### config.mk
export PLATFORM = ihp-sg13g2
export DESIGN_NAME = cla16_result_stage
export DESIGN_NICKNAME = d
export VERILOG_FILES = /design/src/rtl/cla16_result_stage.sv
export SDC_FILE = /design/constraint.sdc
export NUM_CORES = 1
export LEC_CHECK = 0
export ABC_AREA = 1
export ABC_CLOCK_PERIOD_IN_PS = 1500
export BUFFER_PORTS_ARGS = -buffer_cell sg13g2_buf_2
export CAP_MARGIN = 20
export CELL_PAD_IN_SITES_DETAIL_PLACEMENT = 1
export CELL_PAD_IN_SITES_GLOBAL_PLACEMENT = 1
export CORE_ASPECT_RATIO = 0.9
export CORE_UTILIZATION = 30
export CTS_CLUSTER_SIZE = 6
export DETAILED_ROUTE_END_ITERATION = 12
export HOLD_SLACK_MARGIN = 0.15
export PLACE_DENSITY = 0.67
export SKIP_CTS_REPAIR_TIMING = 1
export SYNTH_ARGS = -nofsm -noshare
export SYNTH_HDL_FRONTEND = slang
export SYNTH_SLANG_ARGS = --single-unit
### constraint.sdc
create_clock -name clk -period 1.5 [get_ports clk]
set_clock_uncertainty 0.1 [all_clocks]
set_input_delay 0.15 -clock clk [delete_from_list [all_inputs] [get_ports clk]]
set_output_delay 0.15 -clock clk [all_outputs]
set_load 0.005 [all_outputs]
### src/rtl/cla16_result_stage.sv
// Registered result/status stage behind the 16-bit CLA adder: 2-entry skid buffer
// for {flags, sum}, plus sticky carry/overflow bits and a saturating overflow counter.
module cla16_result_stage #(
  parameter int unsigned W     = 16,
  parameter int unsigned CNT_W = 8
) (
  input  logic             clk,
  input  logic             rst,
  input  logic             in_valid,
  output logic             in_ready,
  input  logic [W-1:0]     in_z,
  input  logic             in_carry,
  input  logic             in_zero,
  input  logic             in_parity,
  input  logic             in_sign,
  input  logic             in_overflow,
  output logic             out_valid,
  input  logic             out_ready,
  output logic [W-1:0]     out_z,
  output logic [4:0]       out_flags,
  output logic             sticky_carry,
  output logic             sticky_ovf,
  output logic [CNT_W-1:0] ovf_count,
  input  logic             clr_sticky
);

  localparam logic [1:0] EMPTY = 2'd0;
  localparam logic [1:0] ONE   = 2'd1;
  localparam logic [1:0] TWO   = 2'd2;

  localparam logic [CNT_W-1:0] CntMax = {CNT_W{1'b1}};

  logic [1:0]   state_q, state_d;
  logic [W+4:0] main_q, main_d;
  logic [W+4:0] skid_q, skid_d;
  logic [W+4:0] in_payload;
  logic         accept, deliver;

  logic             sticky_carry_d, sticky_ovf_d;
  logic [CNT_W-1:0] ovf_count_d;

  assign in_payload = {in_overflow, in_sign, in_parity, in_zero, in_carry, in_z};

  // in_ready comes from the state register only, so out_ready never reaches the producer.
  assign in_ready  = (state_q != TWO);
  assign out_valid = (state_q != EMPTY);
  assign accept    = in_valid & in_ready;
  assign deliver   = out_valid & out_ready;

  assign out_z     = main_q[W-1:0];
  assign out_flags = main_q[W+4:W];

  always_comb begin
    state_d = state_q;
    main_d  = main_q;
    skid_d  = skid_q;
    unique case (state_q)
      EMPTY: begin
        if (accept) begin
          main_d  = in_payload;
          state_d = ONE;
        end
      end
      ONE: begin
        if (accept && deliver) begin
          main_d = in_payload;
        end else if (accept) begin
          skid_d  = in_payload;
          state_d = TWO;
        end else if (deliver) begin
          state_d = EMPTY;
        end
      end
      TWO: begin
        if (deliver) begin
          main_d  = skid_q;
          state_d = ONE;
        end
      end
      default: state_d = EMPTY;
    endcase
  end

  // An accept in the same cycle as clr_sticky still records its own event.
  always_comb begin
    sticky_carry_d = clr_sticky ? 1'b0 : sticky_carry;
    sticky_ovf_d   = clr_sticky ? 1'b0 : sticky_ovf;
    ovf_count_d    = clr_sticky ? '0 : ovf_count;
    if (accept) begin
      if (in_carry) sticky_carry_d = 1'b1;
      if (in_overflow) begin
        sticky_ovf_d = 1'b1;
        if (clr_sticky) begin
          ovf_count_d = CNT_W'(1);
        end else if (ovf_count != CntMax) begin
          ovf_count_d = ovf_count + CNT_W'(1);
        end
      end
    end
  end

  always_ff @(posedge clk) begin
    if (rst) begin
      state_q      <= EMPTY;
      main_q       <= '0;
      skid_q       <= '0;
      sticky_carry <= 1'b0;
      sticky_ovf   <= 1'b0;
      ovf_count    <= '0;
    end else begin
      state_q      <= state_d;
      main_q       <= main_d;
      skid_q       <= skid_d;
      sticky_carry <= sticky_carry_d;
      sticky_ovf   <= sticky_ovf_d;
      ovf_count    <= ovf_count_d;
    end
  end

endmodule
==> qor.txt, run 1 <==
Hold Crit Start: skid_q[7]
Cell Pwr Density: 464 nW/um^2
worst endpoint required time: 1520 ps
die width: 166 um
Netlist cell types: 21
first-pass iteration count of the detailed router: 4
Root Buffer: buf_4
area of the multi-input gates: 1620 sq um
most used standard cell by instance count after synthesis: a21oi_1
port bufs: 58
Synth top cells by count: 73 x a21oi_1, 54 x dfrbpq_1, 48 x o21ai_1
Synth top area share: 56.8%
Core Util, Final: 41.7%
Num CTS Buffers: 9
Peak Freq: 728 MHz
initial antenna violation count: 0
tapcell count: 0
per-cell routed wire length: 21.6 um
Tightest Hold Check Type: register to register
sw power: 487 uW
Ant. Diodes: 0
Mapped Avg Cell Area: 15.9 sq um
status: complete, no violations
Final GP Congestion: 0.487
Mapped Area: 4660 sq um
Simple-Gate Fraction of Synth Area: 10.4%
Routed Antenna Nets: 0
total gr overflow: 0
Static Leak: 530 nW
RSZ-0062 raised after global routing: false
Reg clk slew, reported paths: 50 ps
Syn-to-layout area delta: 32.9%
Post-Synthesis Cells: 293
Final Critical Period: 1370 ps
std cell rows: 30
routed wire length: 9.76 mm
DRC Markers: 0
die area: 25500 sq um
sequential share of power: 71.5%
die height: 153 um
Initial Util: 31.4%
register area share after synthesis: 56.8%
setup TNS: 0 ps
nets: 477
XOR/XNOR Fraction of Synth Area: 0.934%
share of post-route cells with drive strength above 1: 17.1%
Worst-Skew Late Latency: 240 ps
CTS tree: built
Switching Fraction: 16.9%
DP HPWL: 7.43 mm
reg2reg start: state_q[1]
Fillers: 1075
buffer depth of the longest clock path: 2
Max Slew Vio Count: 0
synth top area cells: dfrbpq_1 57%, a21oi_1 14%, o21ai_1 9.3%, nor2_1 4.7%, inv_1 3.9%
first-pass GRT wire length: 15.2 mm
final hold vios: 0
largest family of logic cells by synthesized area: compound AO/OA/AOI/OAI gates
Peak VDD IR: 5.91 mV
worst slew pin tran: 198 ps
WP data arrival: 1400 ps
Via Count: 2324
Compound-Gate Fraction of Synth Area: 23.6%
IO Pins: 59
FF+latch area: 2650 sq um
all-layer global routing usage: 5.20%
vias in the first global route: 2483
pin count of the biggest net entering global routing: 9
Comb pwr share: 9.5%
hold path endpoint: skid_q[7]
clock share of power: 19.0%
crit path launch type: input port
vias per cell: 5.15
multiplexer share of the synthesized area: 0%
CTS sink cnt: 54
Main synth FF type: dfrbpq_1
initial DRC count: 110
CP max FO: 8
MaxCap Viol Count: 0
Slew headroom: 92.1%
Int Power: 2.39 mW
core area: 14900 sq um
Critical Setup Path Class: input port to register
Critical Path End Type: register
Final Cycle Share: 91.6%
Worst R2R Setup Slack: 160 ps
pins over their fanout limit: 0
Final setup viols: 0
biggest area consumer among synthesized cells: dfrbpq_1
H-tree depth: 3
Warnings, synthesis: 1
FF+latch count, synth: 54
end of the worst register-to-register path: main_q[8]
R2R cell count: 8
Hold Path Stages: 2
-- worst max-delay path by stage --
stage	endpoint	start
2_1_floorplan	ovf_count[4]	ovf_count[1]
4_1_cts	main_q[8]	state_q[1]
3_5_place_dp	main_q[8]	state_q[1]
3_3_place_gp	main_q[8]	state_q[1]
5_1_grt	main_q[1]	state_q[1]
6_report	main_q[8]	out_ready
-- stage by stage --
step	hold WS [ps]	instances	instance area, sq um	worst slack, ps	power, mW
5_1_grt	213	451	6190	3.63	3.00
2_1_floorplan	103	346	5050	451	2.20
3_5_place_dp	186	414	5630	165	2.32
4_1_cts	-19.0	425	5770	147	2.86
3_3_place_gp	180	414	5630	248	2.31
6_report	198	451	6190	126	2.87
-- registers in the layout (all words and copies together) (netlist names) --
signal / flops
skid_q: 21
state_q: 2
ovf_count: 8
sticky_ovf: 1
sticky_carry: 1
main_q: 21
-- kinds of logic after synthesis --
| kind of cell | count (synthesis) |
|---|---|
| AOI/OAI and AO/OA | 121 |
| xor gates and xnor gates | 3 |
| other | 1 |
| DFF | 54 |
| and+or+nand+nor | 60 |
| buffers and inverters | 54 |
-- routing by layer --
layer | global-route usage (%) | wire length [um]
Metal3 | 8.58 | 4240
Metal4 | 0 | 72
Metal2 | 12.7 | 5440
Metal5 | 0 | 0
-- power groups by stage --
stage	registers (mW)	logic [mW]	clock network (mW)
after floorplan	2.08	0.124	0
after global placement	2.08	0.227	0
after detailed placement	2.08	0.234	0
after CTS	2.06	0.235	0.574
after global routing	2.06	0.311	0.629
final	2.06	0.273	0.546
-- area by class of cell --
type | count | share of cell area (%)
tie cells | 54 | 6.33
inverters | 36 | 3.25
clock buffers | 9 | 2.11
clock inverters | 2 | 0.176
flip-flops and latches | 54 | 42.7
repair buffers | 112 | 19.2
multi-input cells | 184 | 26.2
-- placed cells by master, fill, tap and decap left out, types with 3 or more instances in the layout --
master         instances
dlygate4sd3_1         26
dfrbpq_1              54
buf_2                 59
buf_4                  9
inv_1                 35
xnor2_1                3
inv_2                  3
nand3_1                6
a21oi_1               73
nor2_1                30
buf_1                 25
o21ai_1               48
nand2_1               13
tiehi                 54
nand2_2                3
-- critical path, stage by stage --
cell and delay, ps:
dlygate4sd3_1 350, buf_2 70, inv_1 70, nand2_1 60
nand3b_1 170, inv_2 140, buf_1 190, buf_1 140
a21oi_1 70
Power figures use the tool's default switching activity.
==> run 2, diff against run 1 <==
ABC_AREA = 0   (was 1)
CORE_UTILIZATION = 45   (was 30)
PLACE_DENSITY = 0.89   (was 0.67)
==> run 2 against run 1 <==
Effect of this change:
- non-clock buffer count fell by 2
- sequential power barely moved
- synthesized cell count fell by 4.1%
- sequential cell count did not move
- fmax fell by 2.7%
- hold slack got worse by 26 ps
- via count fell by 4.3%
- core utilization rose by 18 points
==> qor.txt, run 2 <==
DRC Markers: 0
Int Power: 2.44 mW
DP HPWL: 7.42 mm
biggest area consumer among synthesized cells: dfrbpq_1
Final GP Congestion: 0.480
Peak Freq: 708 MHz
worst slew pin tran: 248 ps
pins over their fanout limit: 0
Critical Setup Path Class: register to register
Max Slew Vio Count: 0
Netlist cell types: 30
register area share after synthesis: 51.2%
IO Pins: 59
CTS tree: built
total gr overflow: 0
post-route insts no fill: 438
Reg clk slew, reported paths: 50 ps
final hold vios: 0
setup TNS: 0 ps
CP Cell Sequence: nor2b_2 -> inv_8 -> buf_2 -> nand3_1 -> a21oi_1 -> dlygate4sd3_1
sequential share of power: 70.1%
Peak VDD IR: 4.56 mV
Mapped Area: 5160 sq um
Tightest Hold Check Type: input port to register
synth top area cells: dfrbpq_1 51%, nor3_2 7.0%, nand2_1 6.7%, mux2_1 6.3%, a21oi_1 5.4%
Ant. Diodes: 0
sw power: 495 uW
Cell Pwr Density: 447 nW/um^2
buffer depth of the longest clock path: 2
Static Leak: 275 nW
routed wire length: 9.52 mm
post-route cell area: 6560 sq um
RSZ-0062 raised after global routing: false
die area: 20200 sq um
placed cell areas: 5990 sq um
port bufs: 58
Critical Path End Type: register
slowest stage delay, CP: 380 ps
tapcell count: 0
Initial Util: 46.8%
Final Critical Period: 1410 ps
Warnings, synthesis: 1
Main synth FF type: dfrbpq_1
Final Cycle Share: 94.1%
worst endpoint required time: 1520 ps
crit path launch type: register
FF+latch count, synth: 54
Final setup viols: 0
hold slack final: 171 ps
clock share of power: 18.0%
first-pass GRT wire length: 14.6 mm
Routed Antenna Nets: 0
Via Count: 2225
Fillers: 745
core area: 11000 sq um
status: complete, no violations
Mapped Avg Cell Area: 18.4 sq um
WP data arrival: 1440 ps
vias in the first global route: 2317
most used standard cell by instance count after synthesis: dfrbpq_1
vias per cell: 5.08
commonest cells after routing, fill and taps aside: 62 x buf_2, 54 x dfrbpq_1, 54 x tiehi, 48 x nand2_1, 31 x a21oi_1
Root Buffer: buf_4
Worst-Skew Late Latency: 240 ps
Post-Synthesis Cells: 281
die width: 148 um
Slew headroom: 90.1%
Largest regs: main_q x21, skid_q x21, ovf_count x8
die height: 137 um
initial DRC count: 91
Crit. Startpoint: state_q[1]
Synth top area share: 51.2%
MaxCap Viol Count: 0
CP max FO: 8
Num CTS Buffers: 9
first-pass iteration count of the detailed router: 4
H-tree depth: 3
CTS sink cnt: 54
Core Util, Final: 59.4%
all-layer global routing usage: 6.41%
reg2reg start: state_q[1]
share of post-route cells with drive strength above 1: 27.4%
Comb pwr share: 11.9%
overall power: 2.93 mW
nets: 464
pin count of the biggest net entering global routing: 9
pre-CTS setup slack: 173 ps
Switching Fraction: 16.9%
Hold Crit Start: out_ready
Synth top cells by count: 54 x dfrbpq_1, 48 x nand2_1, 31 x a21oi_1
initial antenna violation count: 0
per-cell routed wire length: 21.7 um
crit path max-delay cell type: dlygate4sd3_1
post-route setup slack: 88.1 ps
commonest non-fill, non-tap cell in the layout: buf_2
std cell rows: 26
Syn-to-layout area delta: 27.1%
Placed Cells: 401
==> run 2: final timing paths <==
check                 endpoint  slack [ps]  cells after the start
setup / recovery  sticky_carry          90                      6
hold / removal      state_q[0]         170                      4
setup reg to reg  sticky_carry          90                      6
hold reg to reg     skid_q[20]         200                      2
==> run 2: power groups by stage <==
stage / clock, mW / sequential [mW] / combinational, mW
finish: 0.529 / 2.06 / 0.350
global route: 0.601 / 2.06 / 0.388
CTS: 0.550 / 2.06 / 0.310
detailed placement: 0 / 2.08 / 0.310
global placement: 0 / 2.08 / 0.302
floorplan: 0 / 2.08 / 0.216
==> run 2: critical path: cells and delay by family, from the launching register on <==
| family | cells | cell delay (ps) |
|---|---|---|
| AND/OR/NAND/NOR | 2 | 320 |
| flip-flops | 1 | 230 |
| buffers and inverters | 3 | 590 |
| AO/OA/AOI/OAI | 1 | 60 |
==> run 2: cells by family after synthesis <==
group	Yosys count	share of synthesized area, %
multiplexers	22	7.87
buffers and inverters	22	6.11
AND/OR/NAND/NOR	147	28.4
AO/OA/AOI/OAI	35	6.22
other	1	0.141
flip-flops	54	51.2
==> run 2: area by class of cell <==
class / instances / area, sq um / area share, %
tie cells: 54 / 392 / 5.97
multi-input cells: 204 / 2200 / 33.5
clock inverters: 2 / 10.9 / 0.166
clock buffers: 9 / 131 / 1.99
repair buffers: 110 / 1150 / 17.5
inverters: 5 / 39.9 / 0.608
flip-flops and latches: 54 / 2650 / 40.3
==> run 2: metal layers <==
| metal | track usage, % | wire length, um | up-vias |
|---|---|---|---|
| Metal1 | - | - | 1247 |
| Metal2 | 16.7 | 5520 | 972 |
| Metal3 | 9.86 | 3970 | 6 |
| Metal4 | 0 | 39 | 0 |
| Metal5 | 0 | 0 | - |
==> run 3, diff against run 2 <==
ABC_CLOCK_PERIOD_IN_PS = 1150   (was 1500)
CORE_ASPECT_RATIO = 0.5   (was 0.9)
CORE_UTILIZATION = 41   (was 45)
CTS_CLUSTER_DIAMETER = 40   (was unset)
PLACE_DENSITY = 0.85   (was 0.89)
clock period = 1.15 ns   (was 1.5 ns; I/O delays follow)
==> run 3 against run 2 <==
Effect of this change:
- core utilization down 1.2 points
- the run now ends with setup timing unresolved
- critical path depth unchanged
- global-route usage about the same
- count of clock-buffer cells in the layout unchanged
- largest cell class unchanged
- final area up 6.3%
- sequential share of layout area down 2.4 points
- critical path type unchanged
==> qor.txt, run 3 (same netlist as run 2, synthesis figures left out) <==
WP data arrival: 1120 ps
Slew headroom: 90.9%
Initial Util: 43.1%
core area: 12000 sq um
initial DRC count: 118
Final GP Congestion: 0.482
DP HPWL: 8.17 mm
CTS tree: built
Worst-Skew Late Latency: 180 ps
port bufs: 58
CP Cell Sequence: mux2_1 -> a22oi_1 -> buf_8 -> buf_16 -> nor2b_2 -> nor3_2
Core Util, Final: 58.2%
die height: 114 um
Largest regs: main_q x21, skid_q x21, ovf_count x8
worst endpoint required time: 1110 ps
Ant. Diodes: 0
share of post-route cells with drive strength above 1: 34.0%
status: finished with violations
crit path max-delay cell type: dfrbpq_2
DR WL Metal3: 4.44 mm
vias per cell: 5.32
pin count of the biggest net entering global routing: 9
WL Metal4: 178 um
first-pass GRT wire length: 15.9 mm
hold slack final: 162 ps
worst slew pin tran: 228 ps
Reg clk slew, reported paths: 30 ps
commonest cells after routing, fill and taps aside: 68 x buf_2, 54 x tiehi, 53 x dfrbpq_1, 48 x nand2_1, 31 x a21oi_1
Num CTS Buffers: 9
tapcell count: 0
IO Pins: 59
H-tree depth: 3
nets: 473
Max Slew Vio Count: 0
per-cell routed wire length: 25.0 um
routed wire length: 11.2 mm
Final setup viols: 2
final hold vios: 0
buffer depth of the longest clock path: 2
FF+latch area: 2650 sq um
Critical Setup Path Class: register to register
Via Count: 2379
Fillers: 781
Peak Freq: 865 MHz
CP max FO: 8
post-route insts no fill: 447
all-layer global routing usage: 6.41%
die area: 22200 sq um
first-pass iteration count of the detailed router: 4
failing checks: setup timing
post-route setup slack: -6.04 ps
total gr overflow: 0
Final Cycle Share: 101%
setup TNS: -9.66 ps
area of the multi-input gates: 2260 sq um
Routed Antenna Nets: 0
Tightest Hold Check Type: input port to register
commonest non-fill, non-tap cell in the layout: buf_2
Syn-to-layout area delta: 35.1%
crit path launch type: register
vias in the first global route: 2418
Placed Cells: 407
Peak VDD IR: 7.76 mV
MaxCap Viol Count: 0
initial antenna violation count: 0
RSZ-0062 raised after global routing: true
Cell Pwr Density: 618 nW/um^2
Static Leak: 313 nW
slowest stage delay, CP: 200 ps
pins over their fanout limit: 0
std cell rows: 20
Critical Path End Type: register
Root Buffer: buf_8
Metal2 WL: 6.57 mm
CTS sink cnt: 54
DRC Markers: 0
die width: 194 um
Final Critical Period: 1160 ps
## run 3: path summary, 6_finish.rpt
check	startpoint	end	slack, ps	depth (start not counted)
worst max-delay path	state_q[1]	main_q[0]	-6	6
worst min register to register	main_q[1]	main_q[1]	200	2
worst max register to register	state_q[1]	main_q[0]	-6	6
worst min-delay path	rst	skid_q[20]	160	3
## run 3: layer usage
| metal | GRT usage (%) | share of wire [%] | vias to the layer above |
|---|---|---|---|
| Metal1 | - | - | 1264 |
| Metal3 | 9.37 | 40 | 24 |
| Metal4 | 0.0837 | 1.6 | 0 |
| Metal2 | 17.2 | 59 | 1091 |
| Metal5 | 0 | 0 | - |
## run 3: area by class of cell
cell class | instances | share of cell area [%]
sequential | 54 | 38.0
tie | 54 | 5.62
timing repair buffer | 119 | 20.2
clock inverter | 2 | 0.156
clock buffer | 9 | 3.04
inverter | 5 | 0.572
multi-input combinational | 204 | 32.4
## run 3: worst max-delay path: cells and delay by family, from the launching register on
kind            cells  cell delay (ps)
buf+inv             2              230
mux                 1              180
compound gates      1              180
simple gates        2              150
flops               1              200
## run 3: report_power, final
group	switching, mW	total (mW)	internal (mW)
registers	0.0388	2.70	2.66
clock network	0.458	1.04	0.581
logic	0.248	0.572	0.325
## run 3: per-stage QoR
step	setup WS, ps	power (mW)	cell area, sq um
floorplan	108	2.99	5550
global placement	48.6	3.14	6130
detailed placement	-3.50	3.16	6130
CTS	-21.9	4.21	6350
global route	-53.2	4.46	6970
finish	-6.04	4.31	6970
